### config.mk
export PLATFORM = asap7
export DESIGN_NAME = rtf6829a_mmu
export DESIGN_NICKNAME = d
export VERILOG_FILES = /design/src/rtl/rtf6829a_mmu.sv
export SDC_FILE = /design/constraint.sdc
export NUM_CORES = 1
export LEC_CHECK = 0
export ABC_AREA = 1
export BUFFER_PORTS_ARGS = -buffer_cell BUFx2_ASAP7_75t_R
export CAP_MARGIN = 20
export CORE_MARGIN = 1.2
export CORE_UTILIZATION = 65
export CORNER = BC
export DETAILED_ROUTE_END_ITERATION = 7
export GPL_TIMING_DRIVEN = 0
export PLACE_DENSITY = 0.88
export SYNTH_ARGS = -nofsm -noshare
export SYNTH_HDL_FRONTEND = slang
export SYNTH_SLANG_ARGS = --single-unit
### constraint.sdc
# times in ps, capacitances in fF
create_clock -name clk -period 425 [get_ports clk]
set_input_delay 0 -clock clk [delete_from_list [all_inputs] [get_ports clk]]
set_output_delay 0 -clock clk [all_outputs]
set_load 0.5 [all_outputs]
### src/rtl/rtf6829a_mmu.sv
// Paged MMU: 2 tasks x 32 pages of 2 KB, register window at $F800+num*$80, 24-bit physical out.
// Translation and register reads are combinational; state and map updates happen on the rising edge.
module rtf6829a_mmu #(
  parameter int unsigned pInterruptWrites = 3
) (
  input  logic        clk,
  input  logic        rst,
  input  logic [1:0]  num,
  input  logic        dma,
  input  logic        rw_n,
  input  logic [7:0]  dbi,
  output logic [7:0]  dbo,
  input  logic [15:0] adr,
  output logic [23:0] padr_o,
  output logic        wp_o
);

  logic       map_wp [2][32];
  logic [4:0] map_hi [2][32];
  logic [7:0] map_lo [2][32];

  logic        enable;
  logic        op_key;
  logic        acc_key;
  logic [7:0]  fuse;
  logic [7:0]  run;
  logic        prev_wr;
  logic [15:0] prev_adr;

  logic [15:0] base;
  logic [6:0]  off;
  logic        reg_sel;
  logic        reg_wr;
  logic        cpu_wr;
  logic        fuse_wr;
  logic        fuse_expire;
  logic        desc;
  logic [7:0]  run_next;
  logic        int_force;
  logic        unused;

  assign base    = 16'hF800 + {7'b0, num, 7'b0};
  assign off     = adr[6:0];
  assign reg_sel = !dma && (adr[15:7] == base[15:7]);
  assign reg_wr  = reg_sel && !rw_n;
  assign cpu_wr  = !dma && !rw_n;
  assign fuse_wr = reg_wr && (off == 7'h49);
  assign fuse_expire = !fuse_wr && (fuse == 8'd1);
  assign unused  = &{1'b0, dbi[6:5]};

  // Interrupt stacking shows up as back-to-back writes to descending addresses.
  always_comb begin
    desc      = cpu_wr && prev_wr && (adr == prev_adr - 16'd1);
    run_next  = desc ? run + 8'd1 : 8'd1;
    int_force = cpu_wr && (run_next == 8'(pInterruptWrites));
  end

  always_ff @(posedge clk) begin
    if (rst) begin
      enable   <= 1'b0;
      op_key   <= 1'b0;
      acc_key  <= 1'b0;
      fuse     <= 8'd0;
      run      <= 8'd0;
      prev_wr  <= 1'b0;
      prev_adr <= 16'd0;
    end else begin
      prev_wr <= cpu_wr;
      if (cpu_wr) prev_adr <= adr;
      if (!cpu_wr || int_force) run <= 8'd0;
      else                      run <= run_next;

      if (fuse_wr)            fuse <= dbi;
      else if (fuse != 8'd0)  fuse <= fuse - 8'd1;

      if (reg_wr && off == 7'h41) acc_key <= dbi[0];

      if (reg_wr && off == 7'h40) begin
        op_key <= dbi[0];
        enable <= 1'b1;
      end else if (int_force) begin
        op_key <= 1'b0;
      end else if (fuse_expire) begin
        op_key <= acc_key;
      end
    end
  end

  // Map RAM is deliberately outside reset.
  always_ff @(posedge clk) begin
    if (reg_wr && !off[6]) begin
      if (!off[0]) begin
        map_wp[acc_key][off[5:1]] <= dbi[7];
        map_hi[acc_key][off[5:1]] <= dbi[4:0];
      end else begin
        map_lo[acc_key][off[5:1]] <= dbi;
      end
    end
  end

  always_comb begin
    dbo = 8'h00;
    if (reg_sel && rw_n) begin
      if (!off[6]) begin
        if (off[0]) dbo = map_lo[acc_key][off[5:1]];
        else        dbo = {map_wp[acc_key][off[5:1]], 2'b00, map_hi[acc_key][off[5:1]]};
      end else begin
        case (off)
          7'h40:   dbo = {7'b0, op_key};
          7'h41:   dbo = {7'b0, acc_key};
          7'h49:   dbo = fuse;
          default: dbo = 8'h00;
        endcase
      end
    end
  end

  always_comb begin
    padr_o = {8'h00, adr};
    wp_o   = 1'b0;
    if (enable && !dma) begin
      padr_o = {map_hi[op_key][adr[15:11]], map_lo[op_key][adr[15:11]], adr[10:0]};
      wp_o   = !rw_n && map_wp[op_key][adr[15:11]];
    end
  end

endmodule

==> results of run 1 <==
-- metrics by stage --
| step | total power, mW | util | setup TNS, ps | cells |
|---|---|---|---|---|
| CTS | 6.83 | 0.690 | 0 | 7757 |
| global placement | 4.34 | 0.666 | 0 | 7544 |
| floorplan | 4.13 | - | 0 | 7170 |
| detailed placement | 4.35 | 0.666 | 0 | 7544 |
| global route | 6.95 | 0.690 | 0 | 7756 |
| finish | 7.00 | 0.690 | -160 | 7756 |
-- repair_timing --
item / 4_1_cts / 5_1_grt
resized for setup: 0 / 1
endpoints found under the hold margin: 326 / 0
setup endpoints to repair: 0 / 4
hold buffers: 127 / 0
setup buffers: 0 / 0
-- worst min path at each step --
stage | depth (start not counted) | from | end | slack (ps)
after global placement | 2 | adr[1] | padr_o[1] | 22
after global routing | 6 | dbi[1] | map_hi[1][31] | 2
after CTS | 6 | dbi[1] | map_hi[1][31] | 0.009
final | 6 | dbi[1] | map_hi[1][31] | -2
after detailed placement | 2 | adr[6] | padr_o[6] | 22
after floorplan | 1 | adr[0] | prev_adr[0] | 6
-- Yosys cell counts --
library cell	instances
AND2x2	59
AND2x4	1
AND3x1	49
AND3x2	1
AND4x1	5
AO21x1	1595
AO21x2	6
AO221x1	3
AO22x1	2
AO32x1	28
AOI211x1	3
AOI21x1	242
AOI22x1	12
BUFx12f	3
BUFx2	488
BUFx3	111
BUFx4f	1
BUFx6f	12
DFFHQNx1	934
INVx1	633
NAND2x1	798
NAND2x2	63
NAND3x1	24
NAND3x2	2
NOR2x1	800
NOR2x2	32
NOR3x1	13
OA211x2	29
OA21x2	1008
OAI21x1	146
OAI22x1	13
OR2x2	4
OR4x1	18
OR5x1	1
XNOR2x2	7
XOR2x2	24
-- sequential cells by signal, indices dropped and copies added, names as in the netlist, named ones only --
name	cells
acc_key	1
map_hi	320
map_wp	64
fuse	8
map_lo	512
op_key	1
prev_wr	1
enable	1
prev_adr	16
run	8
-- cell type report --
class,instances,area share
timing repair buffer,173,0.0145
buffer,614,0.0551
multi-input combinational,4988,0.549
tap,328,0.0110
clock buffer,71,0.0228
inverter,633,0.0319
clock inverter,15,0.00183
sequential,934,0.313
-- cells by family (layout without fill, tap and decap cells) --
group                  Yosys count  after routing  synth area share
buffers and inverters         1248           1506            0.0916
AO/OA/AOI/OAI                 3087           3087             0.363
flip-flops                     934            934             0.330
AND/OR/NAND/NOR               1870           1870             0.209
XOR/XNOR                        31             31           0.00602
-- cell usage in the layout (no fill, tap or decap), types with 44 or more instances in the layout --
| cell | instances |
|---|---|
| NAND2x1 | 798 |
| AO21x1 | 1595 |
| BUFx16f | 44 |
| BUFx3 | 112 |
| DFFHQNx1 | 934 |
| NOR2x1 | 800 |
| BUFx2 | 664 |
| AND2x2 | 59 |
| INVx1 | 633 |
| AND3x1 | 49 |
| AOI21x1 | 242 |
| OA21x2 | 1008 |
| NAND2x2 | 63 |
| OAI21x1 | 146 |
-- power groups by stage --
stage	clock (mW)	combinational, mW	sequential (mW)
final	2.67	1.00	3.33
after detailed placement	0	0.891	3.46
after floorplan	0	0.674	3.45
after global placement	0	0.882	3.46
after CTS	2.56	0.926	3.34
after global routing	2.65	0.964	3.34
-- critical path: stages (launching register included) --
cell      delay, ps
DFFHQNx1         51
BUFx2            30
BUFx2            33
BUFx2            57
OA21x2           40
OA21x2           14
OAI21x1          12
AO21x1           24
AOI21x1          12
NAND2x1          13
AOI21x1          11
BUFx2            19
-- per-layer routing --
metal / vias up / global-route usage
M5: 1748 / 0.280
M6: 298 / 0.0626
M7: - / 0.0255
M3: 12900 / 0.523
M2: 39100 / 0.529
M4: 5154 / 0.310
M1: 24100 / -
==> run summary, run 1 <==
The run finished, with violations left. The checks that failed: hold timing, setup timing. The first detailed-routing pass ran for 5 iterations. For the static leakage, the log shows 609 nW. The detail route stage leaves a number of antenna-violating nets equal to 0.

The highest metal layer carrying signal wires in the routed design is M7. In this run the horizontal extent of the chip is 38.0 um. Critical path start-end classification: register to output pin. Ranked by total cell area, the synthesized netlist is headed by DFFHQNx1 33%, AO21x1 17%, OA21x2 12%.

Setup violations remaining at the end of the flow were counted as 19. The run gives 36 as the number of different library cells in the post-synthesis netlist. The synthesis-to-layout area growth is 5.28%.

The number of instances in the synthesized netlist is 7170. The type of element capturing the critical path was an output pin. The biggest area consumer among synthesized cells was DFFHQNx1.

Row generation in the floorplan step produced 131 rows. The maximum frequency from static timing analysis was 2250 MHz; the minimum hold slack was -2.49 ps. The filler cells instantiated in the layout total 6452. Setup slack on the worst reg-to-reg path comes out at 119 ps. Setup repair after global routing left no endpoint under its margin. The tools report the worst-case setup margin in the final layout as -19.0 ps.

The cell area that synthesis handed to floorplanning was 825 um2. The sum of M4 wire segment lengths after detailed routing was 10400 um. The relative contribution of combinational cells to total power was 0.143. The later pin in the worst-skew pair is clocked with a latency of 90 ps.

Wire segments on M3 add up to 14900 um in the final route. The repair_antennas step left the layout with diodes totalling 0. The first global-routing pass estimated 52900 um of wire.

For the area of all placed cells without fillers, the log shows 869 um2. The shortest period the worst path allows is 444 ps, and the overall die area is 0.00145 mm2. For the sequential cell area fraction in the yosys report, the log shows 0.330.

STA classifies the critical path startpoint as a register. The worst register-to-register path ends at run[2]. The per-cell via count in the routed design came out at 10.7. The worst endpoint data arrival time came out at 444 ps. Of all nets on the critical path, the largest fanout is 19. The initial core utilization was 0.656; the share of the cycle needed by the critical path after routing was 1.04. The logs give 5.04 mW for the internal portion of total power and 0 for the number of maximum-capacitance violations.

For this design the total switching power over the nets is 1.97 mW. After clock tree synthesis, the clock-pin slew on the worst setup and hold paths is 20 ps. The max-slew headroom at the worst pin was 0.447; the vertical die dimension was 38.0 um.

Summing all flip-flop and latch instances after layout gives 272 um2. For the final database, setup skew stands at 8.92 ps. 63 I/O pins were placed. The tools report the maximum VDD drop as 5270 uV. The number of H-tree levels is 2, and the remaining global-route overflow is 0. The sequential fraction of design power came out at 0.476.

TritonCTS built the clock tree. The overall routed net length is 42400 um, and the number of clock sinks is 934. Final number of hold-violating endpoints: 2. In this run, the number of DRC markers left after iteration 0 of detailed routing was 3635. The via count of the first global-routing pass came out at 66100. CTS placed an instance of BUFx8 at the clock tree root. The classification of the worst-slack hold path is primary input to register. For the HPWL after detailed placement, the log shows 29000 um. The buffer depth of the longest clock path is 3.

The switching part of the total power was 0.281. The number of cells on the worst reg-to-reg path was 12; the final weighted congestion in routability-driven placement was 0.861. In the final design database the tool counted 7422 nets. After floorplanning, the core was sized to cover 0.00126 mm2.

Dividing the detail-routed wire length by the instance count gives 5.46 um. The quantity of I/O buffers inserted on ports was 46; the portion of synthesized cell area occupied by the leading cell type was 0.330. For this run, design rule violations remaining after detail routing come to 0. Largest net degree at the start of global routing: 28. The combined area of the multi-input logic cells was 477 um2. Counting every net in the synthesized netlist gives 7200. In this run the critical register-to-register path is launched from prev_adr[4]. For the worst setup path, the data required time is 425 ps. The synthesized design contains 934 register bits. At the pin with the least slew margin, the transition time is 177 ps.

Detailed routing inserted a total of 83300 vias. The placed instances occupy a cell area of 838 um2. The global routing usage summed across all routing layers is 0.334, and the final max-slew violation count is 0.

The number of warnings issued by yosys came out at 1. The worst slack after detailed placement came out at 96.3 ps. After detailed routing, the wire length on M2 is 8020 um. The mean instance size in the synthesized netlist is 0.115 um2. Clock network fraction of design power: 0.381.

In this run, CTS created clock tree buffers numbering 48. The power density over cell area was 8060 mW/mm2. Fraction of layout cells with a size suffix above 1: 0.284. The tools report the capturing instance or port of the critical path as padr_o[20].
(Power assumes the default switching activity.)
==> inputs of run 2 (changes only) <==
--- a/config.mk
+++ b/config.mk
@@ -7,12 +7,13 @@
 export LEC_CHECK = 0
 export ABC_AREA = 1
 export BUFFER_PORTS_ARGS = -buffer_cell BUFx2_ASAP7_75t_R
-export CAP_MARGIN = 20
+export CAP_MARGIN = 10
 export CORE_MARGIN = 1.2
 export CORE_UTILIZATION = 65
 export CORNER = BC
 export DETAILED_ROUTE_END_ITERATION = 7
 export GPL_TIMING_DRIVEN = 0
+export HOLD_SLACK_MARGIN = 8.0
 export PLACE_DENSITY = 0.88
 export SYNTH_ARGS = -nofsm -noshare
 export SYNTH_HDL_FRONTEND = slang
==> run 2 against run 1 <==
Compared with the run above: the flow finishes with violations (setup timing); sequential share of layout area hardly changed; worst hold slack better by 15 ps; power barely moved; via count is 0.52% higher; worst setup slack got worse by 3.4 ps; clock skew grew 1.5 ps; core utilization is 0.098 points higher; global-route usage increased by 0.067 points; register-to-register slack worse by 9.9 ps; design area up 0.14%; largest cell class unchanged; highest routed layer unchanged.
==> run summary, run 2 (synthesis results as in run 1) <==
The logs give 0.861 (unchanged) for the final weighted congestion in routability-driven placement and 0 (unchanged) for the final max-slew violation count. The overall die area is 0.00145 mm2 (unchanged). The number of flip-flops under the largest register name was 512 (unchanged).

The tools report the diode insertion count for antenna repair as 0 (unchanged). The number of top-level pins is 63 (unchanged). The critical path start-end classification is register to output pin.

The run gives 96.3 ps (unchanged) as the worst slack after detailed placement. STA classifies the critical path endpoint as an output pin. The type of element launching the critical path was a register.

The fraction of layout cells with a size suffix above 1 is 0.286 (+0.00164), and the number of standard-cell rows in the floorplan is 131 (unchanged). Global-route wire length before repair: 53300 um (+0.77%). Setup repair after global routing left no endpoint under its margin. The tools report the clock tree root driver cell as BUFx8. The run gives 0 (unchanged) as the number of setup buffers added after CTS.

The post-placement cell count is 7544 (unchanged). The logs give 8 (+3) for the number of detailed-routing iterations run before antenna repair and 610 nW (+0.14%) for the static leakage. The CTS clock-pin slew for the worst setup and hold paths works out to 17 ps (-3 ps). The flow ran to the end, but the final reports show violations.

The maximum frequency from static timing analysis is 2230 MHz (-0.77%), and the share of the cycle needed by the critical path after routing is 1.05 (+0.00811). Setup skew after layout: 10.4 ps (+1.48 ps). The area of all placed cells without fillers came out at 870 um2 (+0.14%).

The number of H-tree levels was 2 (unchanged). The library cells used most frequently in the layout, excluding fill and tap cells, are 1595 x AO21x1, 1008 x OA21x2, 934 x DFFHQNx1, 800 x NOR2x1, 798 x NAND2x1. The vertical die dimension works out to 38.0 um (unchanged).

The tools report the via count of the first global-routing pass as 66400 (+0.33%). The tools report the TritonCTS buffer count as 48 (unchanged). Largest net degree at the start of global routing: 28 (unchanged). The quantity of I/O buffers inserted on ports was 46 (unchanged); the shortest period the worst path allows was 447 ps (+3.45 ps). The logs give 0.691 (+0.000985) for the post-route core utilization and 0 (unchanged) for the DRC violation count after routing.

The final reports fail on setup timing. The per-cell via count in the routed design is 10.8 (+0.30%), and the floorplan die width is 38.0 um (unchanged). The tools report the area taken by flip-flops and latches as 272 um2 (unchanged). TritonCTS built the clock tree.

The final number of hold-violating endpoints was 0 (-2); the initial core utilization was 0.656 (unchanged). The final setup violation count came out at 16 (-3). The remaining global-route overflow was 0 (unchanged). Most common cell after layout, fill and taps aside: AO21x1. The power density over cell area was 8040 mW/mm2 (-0.21%); the maximum fanout along the worst path was 10 (-9). The total cell area at the placement stage is 838 um2 (unchanged), and the global routing usage summed across all routing layers is 0.334 (+0.000666).

The required time at the endpoint of the critical path is 425 ps (about the same), and the per-cell routed wire length is 5.45 um (-0.23%). The overall routed net length came out at 42400 um (about the same). The floorplan core area is 0.00126 mm2 (unchanged), and the max-slew headroom at the worst pin is 0.534 (+0.0866).

The buffer depth of the longest clock path was 3 (unchanged). Maximum VDD drop: 5240 uV (-0.59%). For the number of clock sinks, the log shows 934 (unchanged).

The run gives 92 ps (+2 ps) as the clock latency on the worst-skew pair. The worst endpoint data arrival time is 447 ps (+3 ps). Compared with the post-synthesis result, the final layout area differs by 5.43%. The run gives 3684 (+1.3%) as the DRC marker count from the first detailed-route iteration.

The tightest min-delay check is of the primary input to register type. The logs give 477 um2 (unchanged) for the combined area of the multi-input logic cells and 7439 (+0.23%) for the final-stage net count. The non-filler instance count after layout is 7773 (+0.22%), and the pin slew with the least headroom to its limit is 149 ps (-27.7 ps). The count of vias placed by the detailed router came out at 83700 (+0.52%).

The number of maximum-capacitance violations was 0 (unchanged); the remaining antenna violation count was 0 (unchanged). The HPWL after detailed placement was 29000 um (unchanged). The worst-case setup margin in the final layout is -22.4 ps (-3.45 ps). The number of fillers in the final layout came out at 6450 (-0.031%).
==> run 2: cell types whose count changed in the layout (fill, tap and decap cells not counted), sizes merged <==
cell / delta
BUF: +17
==> run 2: layer usage <==
metal  wire length [um]  GRT usage
M2                 8090      0.540
M3                15100      0.539
M4                10500      0.313
M5                 6330      0.275
M6                 2060     0.0369
M7                  270    0.00909
==> run 2: through the flow <==
stage | hold WS (ps) | setup TNS, ps | power, mW
3_5_place_dp | 21.6 | 0 | 4.35
3_3_place_gp | 21.7 | 0 | 4.34
4_1_cts | 8.18 | 0 | 6.83
5_1_grt | 13.8 | 0 | 6.95
2_1_floorplan | 5.57 | 0 | 4.13
6_report | 12.9 | -196 | 7.00
==> run 2: what timing repair did <==
item | CTS | global route
hold buffers | 145 | 0
setup endpoints to repair | 0 | 2
hold endpoints to repair | 418 | 0
resized for setup | 0 | 1
==> run 2: critical path, cell delays in order, from the launching register on <==
cell	delay [ps]
DFFHQNx1	51
BUFx2	28
BUFx2	35
BUFx2	48
BUFx2	52
AO21x1	24
AOI21x1	10
AOI21x1	14
AOI211x1	23
AOI21x1	16
NOR2x1	16
BUFx2	18
==> run 2: layout make-up <==
cell class,count,area share
buffer,613,0.0549
clock buffer,71,0.0228
clock inverter,15,0.00183
inverter,633,0.0318
multi-input combinational,4988,0.549
sequential,934,0.313
tap,328,0.0110
timing repair buffer,191,0.0160
==> run 2: final timing paths <==
kind	start	to	slack, ps	cells past startpoint
worst max-delay path	register	padr_o[14]	-22	11
worst max register to register	prev_adr[6]	register	109	14
worst min-delay path	dbi[6]	map_lo[1][6]	13	7
worst min register to register	prev_adr[15]	prev_adr[15]	39	1
==> run 2: power by group <==
part	internal (mW)	leakage [nW]	total (mW)	switching, mW
combinational	0.370	449	1.00	0.631
clock	1.35	20.8	2.66	1.32
sequential	3.32	140	3.33	0.0164
==> inputs of run 3 (changes only) <==
--- a/config.mk
+++ b/config.mk
@@ -9,12 +9,12 @@
 export BUFFER_PORTS_ARGS = -buffer_cell BUFx2_ASAP7_75t_R
 export CAP_MARGIN = 10
 export CORE_MARGIN = 1.2
-export CORE_UTILIZATION = 65
+export CORE_UTILIZATION = 34
 export CORNER = BC
 export DETAILED_ROUTE_END_ITERATION = 7
 export GPL_TIMING_DRIVEN = 0
 export HOLD_SLACK_MARGIN = 8.0
-export PLACE_DENSITY = 0.88
+export PLACE_DENSITY = 0.55
 export SYNTH_ARGS = -nofsm -noshare
 export SYNTH_HDL_FRONTEND = slang
 export SYNTH_SLANG_ARGS = --single-unit
==> run 3 against run 2 <==
Compared with the run above: the flow still finishes with violations (setup timing); worst setup slack better by 7.8 ps; maximum frequency is 1.8% higher; clock skew is 1.6 ps lower; non-clock buffer count is 6 higher; first-iteration DRC count is 42% lower; core utilization is 32 points lower; worst hold slack better by 6.1 ps; die area is 85% higher; largest power group is now the clock network.
==> run summary, run 3 (synthesis results as in run 1) <==
The startpoint identified for the worst hold timing path is dbi[6]. The largest stage delay on the critical path is 57 ps (+4 ps), and the CTS clock-pin slew for the worst setup and hold paths is 16 ps (about the same). For the clock latency on the worst-skew pair, the log shows 81 ps (-11 ps).

The HPWL after detailed placement came out at 34300 um (+18%). The count of vias placed by the detailed router is 81600 (-2.5%). The cell with the biggest individual delay on the critical path was DFFHQNx2. The run gives 48800 um (+15%) as the overall routed net length. Capture endpoint of the worst hold path: map_lo[1][182].

The number of H-tree levels was 2 (unchanged); the share of the cycle needed by the critical path after routing was 1.03 (-0.0185). The tools report the area taken by flip-flops and latches as 272 um2 (about the same). The run gives 0 (unchanged) as the remaining antenna violation count.

The required time at the endpoint of the critical path is 425 ps (about the same). The tools report the area of all placed cells without fillers as 883 um2 (+1.5%). The run gives 0 (unchanged) as the final max-slew violation count. The per-cell routed wire length was 6.17 um (+13%). Setup repair after global routing left no endpoint under its margin.

The M2 usage in global routing is 0.397 (-0.143). The minimum hold slack is 19.0 ps (+6.11 ps). The global routing stage identified its most utilized layer as M2.

The path class of the tightest hold or removal check is primary input to register. The cell seen most often among critical-path stages was BUFx2. The run gives 842 um2 (+0.43%) as the total cell area at the placement stage. The largest net degree at the start of global routing is 25 (-11%), and the number of flip-flops under the largest register name is 512 (unchanged). The fraction of layout cells with a size suffix above 1 was 0.287 (+0.00151); the final setup violation count was 12 (-4). For the global-route wire length before repair, the log shows 59000 um (+11%). The family with the most delay on the worst path was buffers and inverters.

TritonCTS built the clock tree. In this run the clock root is driven by a BUFx16f. In this run the critical register-to-register path is launched from prev_adr[4]. The run gives 7.73 mW (+10%) as the post-route total power. The buffering stage count on the worst path with inverters included came out at 5 (unchanged). The critical path goes through INVx1 -> BUFx2 -> BUFx2 -> BUFx3 -> AO21x1 -> AND3x1 -> AOI211x1 -> AOI21x1 -> NOR2x1 -> BUFx2. The final-stage net count is 7448 (+0.12%), and the remaining global-route overflow is 0 (unchanged). The logs give 181 (+38%) for the number of standard-cell rows in the floorplan and 63 (unchanged) for the number of top-level pins. Final weighted congestion in routability-driven placement: 0.770 (-10%). The combined area of the multi-input logic cells is 477 um2 (about the same), and the buffer depth of the longest clock path is 3 (unchanged). Leaving out fill and tap cells, the most frequent cell in the layout is AO21x1.

From synthesis to final layout, the design area changed by 7.03%. The pin slew with the least headroom to its limit was 176 ps (+26.4 ps). The number of cells on the worst reg-to-reg path is 14 (unchanged). The final number of hold-violating endpoints was 0 (unchanged). The tools report the setup slack of the most critical reg-to-reg path as 120 ps (+10 ps).

The global routing M4 resource utilization is 0.167 (-0.146), and the static leakage is 621 nW (+1.8%). The number of clock sinks came out at 934 (unchanged). The run gives 5 (-3) as the number of detailed-routing iterations run before antenna repair. The run gives 0.208 (-0.126) as the global routing usage summed across all routing layers. The critical path start-end classification is register to output pin. The worst register-to-register path ends at op_key.

For the setup skew after layout, the log shows 8.80 ps (-1.59 ps). The worst endpoint data arrival time is 440 ps (-8 ps), and the worst-case setup margin in the final layout is -14.6 ps (+7.84 ps). Type of element launching the critical path: a register.

The power density over cell area was 8750 mW/mm2 (+8.8%). The shortest period the worst path allows was 440 ps (-7.84 ps); the max-slew headroom at the worst pin was 0.451 (-0.0826). The floorplan die width is 51.7 um (+36%), and the initial core utilization is 0.343 (-0.312).

The maximum VDD drop was 5040 uV (-3.8%). For the diode insertion count for antenna repair, the log shows 0 (unchanged). In the layout the commonest cells are 1595 x AO21x1, 1008 x OA21x2, 933 x DFFHQNx1, 800 x NOR2x1, 798 x NAND2x1. The number of cells on the worst hold path works out to 7 (unchanged).

The vertical die dimension is 51.7 um (+36%), and the floorplan core area is 0.00240 mm2 (+91%). The number of setup buffers added after CTS was 0 (unchanged); the maximum frequency from static timing analysis was 2270 MHz (+1.8%). The maximum fanout along the worst path came out at 10 (unchanged). The worst setup path is captured at an output pin. The run finished, with violations left.

The overall die area is 0.00267 mm2 (+85%), and the per-cell via count in the routed design is 10.3 (-4.2%). The quantity of I/O buffers inserted on ports was 46 (unchanged); the via count of the first global-routing pass was 60400 (-9.0%). The final reports fail on setup timing. For the M3 usage, the log shows 0.366 (-0.172).

TritonCTS buffer count: 51 (+6.3%). The number of maximum-capacitance violations is 0 (unchanged), and the DRC marker count from the first detailed-route iteration is 2152 (-42%). For the DRC violation count after routing, the log shows 0 (unchanged).

For the number of fillers in the final layout, the log shows 11900 (+85%).
## run 3: cell types whose count changed in the layout (fill, tap and decap cells not counted), moves of 2 or more
cell,delta
BUFx12,+3
BUFx16f,-39
BUFx2,-9
BUFx24,+47
BUFx3,+9
BUFx4f,+5
BUFx6f,+3
BUFx8,-5
INVx3,-2
## run 3: what timing repair did
| item | CTS | global route |
|---|---|---|
| setup endpoints to repair | 19 | 3 |
| endpoints found under the hold margin | 394 | 0 |
| hold buffers | 150 | 0 |
| pin swaps | 0 | 1 |
| gates resized for setup | 22 | 6 |
## run 3: layer usage
layer  up-vias  share of wire  wire, um
M1       24100              -         -
M2       43900           0.29     14100
M3       10900           0.41     19800
M4        2341           0.21     10300
M5         309          0.088      4290
M6          16         0.0067       329
M7           -        0.00070        34
## run 3: worst max-delay path by stage
stage | startpoint | end | slack [ps] | cells past startpoint
after floorplan | prev_adr[4] | run[0] | 160 | 11
after global routing | register | padr_o[12] | 0.2 | 11
after CTS | register | dbo[5] | -1 | 12
after detailed placement | register | dbo[5] | 51 | 12
final | register | padr_o[14] | -15 | 10
after global placement | register | dbo[5] | 50 | 12
## run 3: report_power, final
part	total, mW	switching (mW)	internal (mW)
Sequential	3.34	0.0160	3.32
Clock	3.37	1.38	1.99
Combinational	1.02	0.650	0.370
Total	7.73	2.05	5.68
## run 3: worst register-to-register path, delay by kind of cell, from the launching register on
kind	cells	stage delay, ps
and+or+nand+nor	8	172
buffers and inverters	3	42
DFF	1	50
AOI/OAI and AO/OA	3	32
## run 3: metrics by stage
stage | instances | setup TNS [ps] | util | setup slack [ps]
detailed placement | 7669 | 0 | 0.350 | 51.4
global placement | 7669 | 0 | 0.350 | 50.0
floorplan | 7170 | 0 | - | 160
finish | 7911 | -55.9 | 0.367 | -14.6
CTS | 7911 | -1.32 | 0.367 | -1.32
global route | 7911 | 0 | 0.367 | 0.164
## run 3: layout make-up
cell class / count / area share
sequential: 934 / 0.308
inverter: 633 / 0.0313
buffer: 614 / 0.0547
clock buffer: 79 / 0.0316
timing repair buffer: 196 / 0.0162
tap: 453 / 0.0150
clock inverter: 14 / 0.00241
multi-input combinational: 4988 / 0.540
